$ cat src/rtl/mdu_pkg.sv
// Shared MDU opcode encoding, class decode helpers, issue FSM state and default latencies.
package mdu_pkg;

    localparam int unsigned OP_W        = 4;
    localparam int unsigned DATA_W      = 32;
    localparam int unsigned CNT_W       = 4;
    localparam int unsigned MUL_LAT_DEF = 5;
    localparam int unsigned DIV_LAT_DEF = 10;

    localparam logic [OP_W-1:0] MDU_NONE  = 4'd0;
    localparam logic [OP_W-1:0] MDU_MULT  = 4'd1;
    localparam logic [OP_W-1:0] MDU_MULTU = 4'd2;
    localparam logic [OP_W-1:0] MDU_DIV   = 4'd3;
    localparam logic [OP_W-1:0] MDU_DIVU  = 4'd4;
    localparam logic [OP_W-1:0] MDU_MFHI  = 4'd5;
    localparam logic [OP_W-1:0] MDU_MFLO  = 4'd6;
    localparam logic [OP_W-1:0] MDU_MTHI  = 4'd7;
    localparam logic [OP_W-1:0] MDU_MTLO  = 4'd8;
    localparam logic [OP_W-1:0] MDU_MADD  = 4'd9;
    localparam logic [OP_W-1:0] MDU_MSUB  = 4'd10;
    localparam logic [OP_W-1:0] MDU_SHL   = 4'd15;

    typedef enum logic [1:0] {
        ST_IDLE  = 2'd0,
        ST_ISSUE = 2'd1,
        ST_RUN   = 2'd2
    } mdu_state_e;

    typedef struct packed {
        logic [OP_W-1:0]   op;
        logic [DATA_W-1:0] a;
        logic [DATA_W-1:0] b;
    } mdu_req_t;

    function automatic logic is_mul(input logic [OP_W-1:0] op);
        return (op == MDU_MULT) || (op == MDU_MULTU) || (op == MDU_MADD) || (op == MDU_MSUB);
    endfunction

    function automatic logic is_div(input logic [OP_W-1:0] op);
        return (op == MDU_DIV) || (op == MDU_DIVU);
    endfunction

    function automatic logic is_move(input logic [OP_W-1:0] op);
        return (op == MDU_MTHI) || (op == MDU_MTLO) || (op == MDU_SHL);
    endfunction

endpackage

$ cat src/rtl/mdu_issue_ctrl_if.sv
// Request/busy handshake between the E-stage issue controller and the MDU.
interface mdu_issue_ctrl_if;
    import mdu_pkg::*;

    logic              mdu_start;
    logic [OP_W-1:0]   mdu_op;
    logic [DATA_W-1:0] mdu_a;
    logic [DATA_W-1:0] mdu_b;
    logic              mdu_busy;

    modport master (output mdu_start, output mdu_op, output mdu_a, output mdu_b, input mdu_busy);
    modport slave  (input mdu_start, input mdu_op, input mdu_a, input mdu_b, output mdu_busy);
endinterface

$ cat src/rtl/mdu_lat_counter.sv
// Loadable down-counter that saturates at zero; shadows the MDU's remaining latency.
module mdu_lat_counter #(
    parameter int unsigned W = 4
) (
    input  logic         clk,
    input  logic         reset,
    input  logic         load,
    input  logic [W-1:0] load_val,
    output logic [W-1:0] cnt,
    output logic         zero_c
);

    always_ff @(posedge clk or negedge reset) begin
        if (!reset) begin
            cnt <= '0;
        end else if (load) begin
            cnt <= load_val;
        end else if (cnt != '0) begin
            cnt <= cnt - W'(1);
        end
    end

    assign zero_c = (cnt == '0);

endmodule

$ cat src/rtl/mdu_issue_ctrl.sv
// E-stage MDU issue controller: registers requests, shadows latency, stalls D, flags busy violations.
module mdu_issue_ctrl
    import mdu_pkg::*;
#(
    parameter int unsigned MUL_LAT = MUL_LAT_DEF,
    parameter int unsigned DIV_LAT = DIV_LAT_DEF
) (
    input  logic              clk,
    input  logic              reset,
    input  logic              e_valid,
    input  logic [OP_W-1:0]   e_mdu_op,
    input  logic [DATA_W-1:0] e_rs,
    input  logic [DATA_W-1:0] e_rt,
    input  logic              flush,
    input  logic              d_mdu_use,
    mdu_issue_ctrl_if.master  mdu,
    output logic              stall_d,
    output logic              proto_err
);

    mdu_req_t         req_q;
    logic             start_q;
    logic             issue_q;
    mdu_state_e       state_q;
    mdu_state_e       state_d;
    logic [CNT_W-1:0] cnt;
    logic [CNT_W-1:0] load_val;
    logic             cnt_zero;
    logic             accept;
    logic             pending;
    logic             err_c;

    assign accept   = e_valid && !flush &&
                      (is_mul(e_mdu_op) || is_div(e_mdu_op) || is_move(e_mdu_op));
    assign pending  = !cnt_zero || start_q || (req_q.op != MDU_NONE);
    assign stall_d  = d_mdu_use && pending;
    assign load_val = is_mul(req_q.op) ? CNT_W'(MUL_LAT) : CNT_W'(DIV_LAT);

    mdu_lat_counter #(.W(CNT_W)) u_cnt (
        .clk      (clk),
        .reset    (reset),
        .load     (start_q),
        .load_val (load_val),
        .cnt      (cnt),
        .zero_c   (cnt_zero)
    );

    // Next state follows the counter; the final count-1 cycle may overlap a new accept.
    always_comb begin
        state_d = ST_IDLE;
        err_c   = 1'b0;
        if (accept) begin
            state_d = ST_ISSUE;
        end else if (start_q || (cnt > CNT_W'(1))) begin
            state_d = ST_RUN;
        end
        if ((state_q == ST_IDLE) && mdu.mdu_busy) begin
            err_c = 1'b1;
        end
        if ((state_q == ST_RUN) && issue_q && !mdu.mdu_busy && (cnt > CNT_W'(1))) begin
            err_c = 1'b1;
        end
        if (accept && (start_q || (req_q.op != MDU_NONE) || (cnt > CNT_W'(1)))) begin
            err_c = 1'b1;
        end
    end

    always_ff @(posedge clk or negedge reset) begin
        if (!reset) begin
            state_q <= ST_IDLE;
        end else begin
            state_q <= state_d;
        end
    end

    // Request register; operands hold while idle, only the op and start return to zero.
    always_ff @(posedge clk or negedge reset) begin
        if (!reset) begin
            req_q     <= '0;
            start_q   <= 1'b0;
            issue_q   <= 1'b0;
            proto_err <= 1'b0;
        end else begin
            if (accept) begin
                req_q.op <= e_mdu_op;
                req_q.a  <= e_rs;
                req_q.b  <= e_rt;
                start_q  <= is_mul(e_mdu_op) || is_div(e_mdu_op);
            end else begin
                req_q.op <= MDU_NONE;
                start_q  <= 1'b0;
            end
            issue_q <= (state_q == ST_ISSUE);
            if (err_c) begin
                proto_err <= 1'b1;
            end
        end
    end

    assign mdu.mdu_start = start_q;
    assign mdu.mdu_op    = req_q.op;
    assign mdu.mdu_a     = req_q.a;
    assign mdu.mdu_b     = req_q.b;

endmodule
$ cat src/flat_wrapper.sv
// flat-port wrapper written by rule: the top's interface ports become plain ports
module mdu_issue_ctrl_flat import mdu_pkg::*;
#(
    parameter int unsigned MUL_LAT = MUL_LAT_DEF,
    parameter int unsigned DIV_LAT = DIV_LAT_DEF
)
  (clk, reset, e_valid, e_mdu_op, e_rs, e_rt, flush, d_mdu_use, stall_d, proto_err, mdu_mdu_start, mdu_mdu_op, mdu_mdu_a, mdu_mdu_b, mdu_mdu_busy);
  mdu_issue_ctrl_if mdu_i ();
  input  logic clk;
  input  logic reset;
  input  logic e_valid;
  input  logic [OP_W-1:0] e_mdu_op;
  input  logic [DATA_W-1:0] e_rs;
  input  logic [DATA_W-1:0] e_rt;
  input  logic flush;
  input  logic d_mdu_use;
  output logic stall_d;
  output logic proto_err;
  output wire logic [$bits(mdu_i.mdu_start)-1:0] mdu_mdu_start;
  output wire logic [$bits(mdu_i.mdu_op)-1:0] mdu_mdu_op;
  output wire logic [$bits(mdu_i.mdu_a)-1:0] mdu_mdu_a;
  output wire logic [$bits(mdu_i.mdu_b)-1:0] mdu_mdu_b;
  input wire logic [$bits(mdu_i.mdu_busy)-1:0] mdu_mdu_busy;
  assign mdu_mdu_start = mdu_i.mdu_start;
  assign mdu_mdu_op = mdu_i.mdu_op;
  assign mdu_mdu_a = mdu_i.mdu_a;
  assign mdu_mdu_b = mdu_i.mdu_b;
  assign mdu_i.mdu_busy = mdu_mdu_busy;
  mdu_issue_ctrl #(.MUL_LAT(MUL_LAT), .DIV_LAT(DIV_LAT)) u_core (.clk(clk), .reset(reset), .e_valid(e_valid), .e_mdu_op(e_mdu_op), .e_rs(e_rs), .e_rt(e_rt), .flush(flush), .d_mdu_use(d_mdu_use), .mdu(mdu_i), .stall_d(stall_d), .proto_err(proto_err));
endmodule
$ cat config.mk
export PLATFORM = asap7
export DESIGN_NAME = mdu_issue_ctrl_flat
export DESIGN_NICKNAME = d
export VERILOG_FILES = /design/src/rtl/mdu_pkg.sv /design/src/rtl/mdu_issue_ctrl_if.sv /design/src/rtl/mdu_lat_counter.sv /design/src/rtl/mdu_issue_ctrl.sv /design/src/flat_wrapper.sv
export SDC_FILE = /design/constraint.sdc
export NUM_CORES = 1
export LEC_CHECK = 0
export BUFFER_PORTS_ARGS = -buffer_cell BUFx2_ASAP7_75t_R
export CAP_MARGIN = 10
export CORE_ASPECT_RATIO = 0.6
export CORE_MARGIN = 2.5
export CORE_UTILIZATION = 45
export CORNER = BC
export DETAILED_ROUTE_END_ITERATION = 8
export HOLD_SLACK_MARGIN = 3.0
export PLACE_DENSITY_LB_ADDON = 0.08
export SYNTH_ARGS = -nofsm -noshare
export SYNTH_HDL_FRONTEND = slang
export SYNTH_SLANG_ARGS = --single-unit
export TNS_END_PERCENT = 50
$ cat constraint.sdc
# times in ps, capacitances in fF
create_clock -name clk -period 370 [get_ports clk]
set_clock_uncertainty 5 [all_clocks]
set_input_delay 55.5 -clock clk [delete_from_list [all_inputs] [get_ports clk]]
set_output_delay 55.5 -clock clk [all_outputs]
set_load 2 [all_outputs]
==> results.md, run 1 <==
* Status: finished clean
* Post-layout net count at around 640
* FF/Latch Area at just under 30 µm²
* Setup Viol. Count Final at 0
* Vias at ~3600
* CTS Root Cell: BUFx4
* M2 Routed Length at between 400 and 500 µm
* CTS H-tree lvls at 3
* CP required at approximately 310 ps
* Clock Pin Slew Worst Setup and Hold Paths at roughly 18 ps
* Global-route wire length before repair at 1920 µm
* Ant diodes at 0
* Post-CTS Setup Inserts at 0
* Arrival time of the worst setup path at approximately 210 ps
* NetSw at just over 300 µW
* Cell leakage power at 0.0314 µW
* Pwr per Cell Area at 14700 mW/mm²
* Critical path launch point type: flop
* Global route overflow at 0
* Die Span Y at between 10 and 15 µm
* PortBufs at 144
* Worst setup EP type: primary output
* P&R area growth vs syn at 32.8%
* Post-DRT Antenna Nets at 0
* Via-per-instance ratio at 5.77
* Post-Synthesis Cells at roughly 340
* RSZ-0062 raised after global routing: no
* Fraction of layout instances using a drive strength above 1 at 47.6%
* Max Slew Vio Count at 0
* Hold WC Path Type: in2reg
* Worst VDD drop at ~3.6 mV
* Yosys reg bits at 77
* Max Clk Rate at ~3700 MHz
* Total CTS buffers at 9
* Sequential element share of the synthesized area at roughly 58%
* Die width at approximately 19 µm
* Final Hold Fails at 0
* Setup TNS at 0 ps
* Multi-input gate area at approximately 16 µm²
* Worst-Margin Slew at between 150 and 200 ps
* CTS tree: done
* Initial DRC count at 80
* CTS Hold Buffers Added at 0
* Clock Latency Late Sink at about 47 ps
* Internal power at between 600 and 700 µW
* Initial Util at between 40% and 50%
* Net Sw Frac at around a third
* IO Count at 145
* Slew HR at between 40% and 50%
* Drt drc at 0
* Sequential share of power at 38.5%
* Overall fraction of global-route tracks in use at approximately 6.3%
* M3 wire length at 481 µm
* Critical path peak fanout at 4
* Fillers at approximately 590
* Wirelength, routed at roughly 1300 µm
* Core footprint at roughly 110 µm²
* Standard-cell row count at 29
* Largest net degree at the start of global routing at 50
* Clock share of power at around 25%
* Routed wl M4 at between 200 and 250 µm
* Fin util at between 60% and 70%
* Post-cts sizing count at 0
* Comb pwr share at between 30 and 40%
* Die area at between 200 and 250 µm²
* Hpwl dp at between 1000 and 1500 µm
* Routability cong. at ~0.54
* Avg Cell Area, Syn at between 0.1 and 0.15 µm²
* Final Cycle Share at 72.8%
* Vias in the first global route at approximately 3400
* Clock Sinks at 77
* Tmin final at 269 ps
* WL/cell at 2.04 µm
* Cell variety after synth at 27
* Clock Path Buffers at 2
* Ys Warns at 1
* CP Class: reg2out
* Synthesized area at about 50 µm²
* Max Cap Violations at 0
* Pre-Repair DR Iteration Count at 4
cell families (layout without fill, tap and decap cells):
logic type	after synthesis	after routing	share of synthesized area (%)
AND/OR/NAND/NOR	91	91	16.3
other	1	77	0.0871
XOR/XNOR	1	1	0.319
flip-flops	77	77	58.1
AO/OA/AOI/OAI	77	77	15.0
buffers and inverters	95	244	10.2
path summary, 6_finish.rpt:
check / startpoint / to / slack (ps) / cells after the start
setup reg to reg: u_core.u_cnt.cnt[1] / u_core.proto_err / 201 / 5
hold reg to reg: u_core.state_q[0] / u_core.issue_q / 40 / 2
hold / removal: flush / u_core.mdu.mdu_start / 9 / 2
setup / recovery: u_core.u_cnt.cnt[1] / stall_d / 101 / 5
min in group asynchronous: reset / u_core.mdu.mdu_b[27] / 27 / 1
max in group asynchronous: reset / u_core.u_cnt.cnt[2] / 239 / 2
cells in the final DEF, fill, tap and decap left out, types with 2 or more instances in the layout:
master	netlist	routed
OA21x2	7	7
BUFx4	0	9
AND3x1	4	4
NAND2x1	3	3
OR3x1	3	3
NOR3x1	2	2
AND2x2	65	65
OR2x2	4	4
BUFx2	6	144
AO21x1	39	39
BUFx12	0	4
TIEHIx1	1	77
AO21x2	26	26
INVx1	79	79
DFFASRHQNx1	77	77
BUFx6f	6	2
OR4x1	2	2
INVx4	0	3
NOR2x1	6	6
BUFx3	2	2
sequential cells by signal, indices dropped and copies added (netlist names):
signal and cells:
u_core.mdu.mdu_a 32, u_core.mdu.mdu_b 32, u_core.mdu.mdu_op 4, u_core.u_cnt.cnt 4, u_core.state_q 2, u_core.issue_q 1, u_core.mdu.mdu_start 1, u_core.proto_err 1
critical path, stage by stage, from the launching register on:
cell and delay [ps]:
DFFASRHQNx1 54, AND3x1 28, AND2x2 19, AND5x1 34
AOI21x1 8, BUFx2 18
power groups by stage:
stage          registers, µW  logic, µW  clock network (µW)
2_1_floorplan            382        249                   0
3_3_place_gp             385        356                   0
3_5_place_dp             386        359                   0
4_1_cts                  379        360                 253
5_1_grt                  381        376                 262
6_report                 379        355                 249
final cells by class:
| cell class | instances | area share, % |
|---|---|---|
| clock buffers | 13 | 2.78 |
| clock inverters | 3 | 0.393 |
| inverters | 80 | 5.27 |
| multi-input cells | 169 | 23.8 |
| flip-flops and latches | 77 | 43.8 |
| well taps | 58 | 2.53 |
| tie cells | 77 | 5.05 |
| repair buffers | 148 | 16.4 |
synthesized netlist by cell type (all sizes together):
master / number / area, µm²
NOR2: 6 / 0.525
AOI211: 1 / 0.175
OAI21: 1 / 0.117
BUF: 15 / 1.60
XNOR2: 1 / 0.160
OR3: 3 / 0.262
NOR3: 2 / 0.321
OA21: 7 / 0.714
OR2: 4 / 0.350
AND3: 4 / 0.350
AND5: 1 / 0.117
OR5: 1 / 0.117
DFFASRHQN: 77 / 29.2
OR4: 2 / 0.204
AND2: 65 / 5.69
INV: 80 / 3.51
AOI21: 1 / 0.117
NAND2: 3 / 0.262
AO21: 65 / 6.07
OA211: 1 / 0.117
OA31: 1 / 0.219
TIEHI: 1 / 0.0437
metrics by stage:
stage	worst slack (ps)	power (µW)	hold slack, ps	area (µm²)	cells
2_1_floorplan	146	631	33.6	53.6	418
3_3_place_gp	97.6	741	40.8	64.6	609
3_5_place_dp	95.6	745	41.3	64.6	609
4_1_cts	98.5	993	6.47	66.7	625
5_1_grt	92.4	1020	6.63	66.7	625
6_report	101	983	9.01	66.7	625
layer usage:
metal / global-route usage (%) / vias up / share of wire (%)
M7: 0 / - / 0
M6: 0 / 0 / 0
M5: 3.45 / 0 / 8.5
M4: 5.99 / 82 / 18
M3: 9.66 / 251 / 38
M2: 12.6 / 1880 / 36
M1: - / 1395 / -
Note: power is estimated with default switching activity, not from simulation.
==> inputs of run 2 (changes only) <==
Settings changed: ABC_AREA set to 1.
Clock period 370 ps to 252 ps, I/O delays scaled along.
==> results.md, run 2 <==
* Status: finished clean
* Initial DRC count at 63
* WHS at approximately 4.8 ps
* Initial Util at between 40% and 50%
* Synth top area cells: DFFASRHQNx1, AOI21x1, NOR2x2
* Non-filler instance count after layout at 777
* Avg Cell Area, Syn at 0.153 µm²
* Core footprint at ~140 µm²
* Synthesized area at between 60 and 70 µm²
* Most frequent cells in the layout: BUFx2, AOI21x1, INVx1, DFFASRHQNx1, TIEHIx1
* Cell leakage power at 0.0415 µW
* Standard-cell row count at 33
* Max Clk Rate at approximately 4300 MHz
* Dpl cells at 697
* Setup Viol. Count Final at 0
* Slew HR at a little under three fifths
* Post-DRT Antenna Nets at 0
* Max Cap Violations at 0
* Final Cycle Share at a little over 90%
* Clock Path Buffers at 2
* Critical path peak fanout at 4
* CTS Root Cell: BUFx4
* PortBufs at 144
* Overall fraction of global-route tracks in use at around 6.5%
* Die area at about 300 µm²
* Synth area leader: DFFASRHQNx1
* Ys Warns at 1
* Die Span Y at approximately 14 µm
* Routed wl M4 at 222 µm
* P&R area growth vs syn at 30.4%
* Fraction of layout instances using a drive strength above 1 at between 40% and 50%
* Critical path launch point type: flop
* M2 Routed Length at ~560 µm
* M3 wire length at roughly 680 µm
* Setup TNS at 0 ps
* Post-layout net count at about 780
* Arrival time of the worst setup path at between 150 and 200 ps
* Wirelength, routed at about 1600 µm
* Via-per-instance ratio at between 6 and 7
* CTS H-tree lvls at 3
* Clock Sinks at a little under 80
* Sequential element share of the synthesized area at 44.3%
* Vias in the first global route at 4634
* Hold WC Path Type: in2async
* Final Hold Fails at 0
* Vias at roughly 4700
* Worst setup EP type: primary output
* Tmin final at 235 ps
* Final Total Pwr at between 1500 and 2000 µW
* Highest Signal Layer: M5
* Most common cell after layout, fill and taps aside: BUFx2
* Compound-Gate Fraction of Synth Area at between 20% and 30%
* Global route overflow at 0
* Post-synth top area share at between 40% and 50%
* Global-route wire length before repair at ~2500 µm
* IO Count at 145
* Ant diodes at 0
* Total CTS buffers at 9
* Yosys reg bits at 77
* Clock Latency Late Sink at 47 ps
* CP Class: reg2out
* CP required at 209 ps
* Hpwl dp at 1190 µm
* Worst-Margin Slew at ~140 ps
* WL/cell at approximately 2 µm
* Clock Pin Slew Worst Setup and Hold Paths at ~19 ps
* Post-synthesis adder-cell area fraction at 0%
* Largest family of logic cells by synthesized area: compound AO/OA/AOI/OAI gates
* Worst VDD drop at ~5 mV
* Post-CTS Setup Inserts at 0
* RSZ-0062 raised after global routing: no
* Cell variety after synth at 26
* Post-synthesis async set-or-reset flop share at between 90% and 100%
* Largest net degree at the start of global routing at 65
* Simple-gate share of the synthesized area at approximately a fifth
* Xor and xnor area share after synthesis at less than 1%
* Count leader, synth: AOI21x1
* CTS tree: done
* Ys flop type: DFFASRHQNx1
* Drt drc at 0
* Max Slew Vio Count at 0
* Die width at 20.6 µm
* Pre-Repair DR Iteration Count at 4
* Post-Synthesis Cells at between 400 and 500
* Pwr per Cell Area at 19100 mW/mm²
* Leading cell types by count after synthesis: AOI21x1, DFFASRHQNx1, INVx1
* Routability cong. at roughly 0.52
-- run 2: where the power goes --
part / switching, µW / total (µW) / internal, µW
Clock: 159 / 295 / 137
Combinational: 432 / 717 / 285
Sequential: 46.2 / 624 / 578
Total: 636 / 1640 / 1000
-- run 2: worst max-delay path, cell delays in order (launching register included) --
cell         delay (ps)
DFFASRHQNx1          51
AND3x1               28
AND2x2               23
NAND2x1              10
OA21x2               18
BUFx2                15
-- run 2: cell type report --
class | count | area (µm²)
Fill cell | 782 | 52.7
Multi-Input combinational cell | 242 | 29.5
Sequential cell | 77 | 29.2
Timing Repair Buffer | 220 | 16.7
Inverter | 81 | 3.63
Tie cell | 77 | 3.37
Tap cell | 66 | 1.92
Clock buffer | 11 | 1.33
Clock inverter | 3 | 0.248
-- run 2: metrics by stage --
| stage | cell area [µm²] | setup slack (ps) | utilization, % |
|---|---|---|---|
| 6_report | 85.9 | 17.3 | 62.0 |
| 5_1_grt | 85.9 | 10.1 | 62.0 |
| 4_1_cts | 85.9 | 16.0 | 62.0 |
| 3_5_place_dp | 79.5 | 53.9 | 57.4 |
| 3_3_place_gp | 79.5 | 58.0 | 57.4 |
| 2_1_floorplan | 69.2 | 83.2 | - |
-- run 2: kinds of logic (layout without fill, tap and decap cells) --
kind of cell	after synthesis	after routing
buffers and inverters	110	315
AO/OA/AOI/OAI	141	141
other	1	77
XOR/XNOR	2	2
AND/OR/NAND/NOR	99	99
flip-flops	77	77
-- run 2: worst paths after layout --
check / start / end / slack [ps] / cells after the start
hold reg to reg: u_core.u_cnt.cnt[3] / u_core.u_cnt.cnt[3] / 34 / 1
setup reg to reg: u_core.mdu.mdu_op[1] / u_core.u_cnt.cnt[1] / 103 / 5
hold / removal: reset / u_core.u_cnt.cnt[1] / 5 / 2
setup / recovery: u_core.u_cnt.cnt[1] / stall_d / 17 / 5
min in group clk: e_mdu_op[1] / u_core.mdu.mdu_op[1] / 6 / 3
max in group asynchronous: reset / u_core.mdu.mdu_b[9] / 162 / 3
-- run 2: repair_timing --
item | 4_1_cts | 5_1_grt
hold endpoints to repair | 71 | 0
hold buffers | 66 | 0
resized for setup | 0 | 0
-- run 2: routing by layer --
layer,track usage (%),up-vias
M1,-,1808
M2,14.2,2529
M3,11.3,262
M4,4.55,90
M5,2.37,0
M6,0,0
M7,0,-
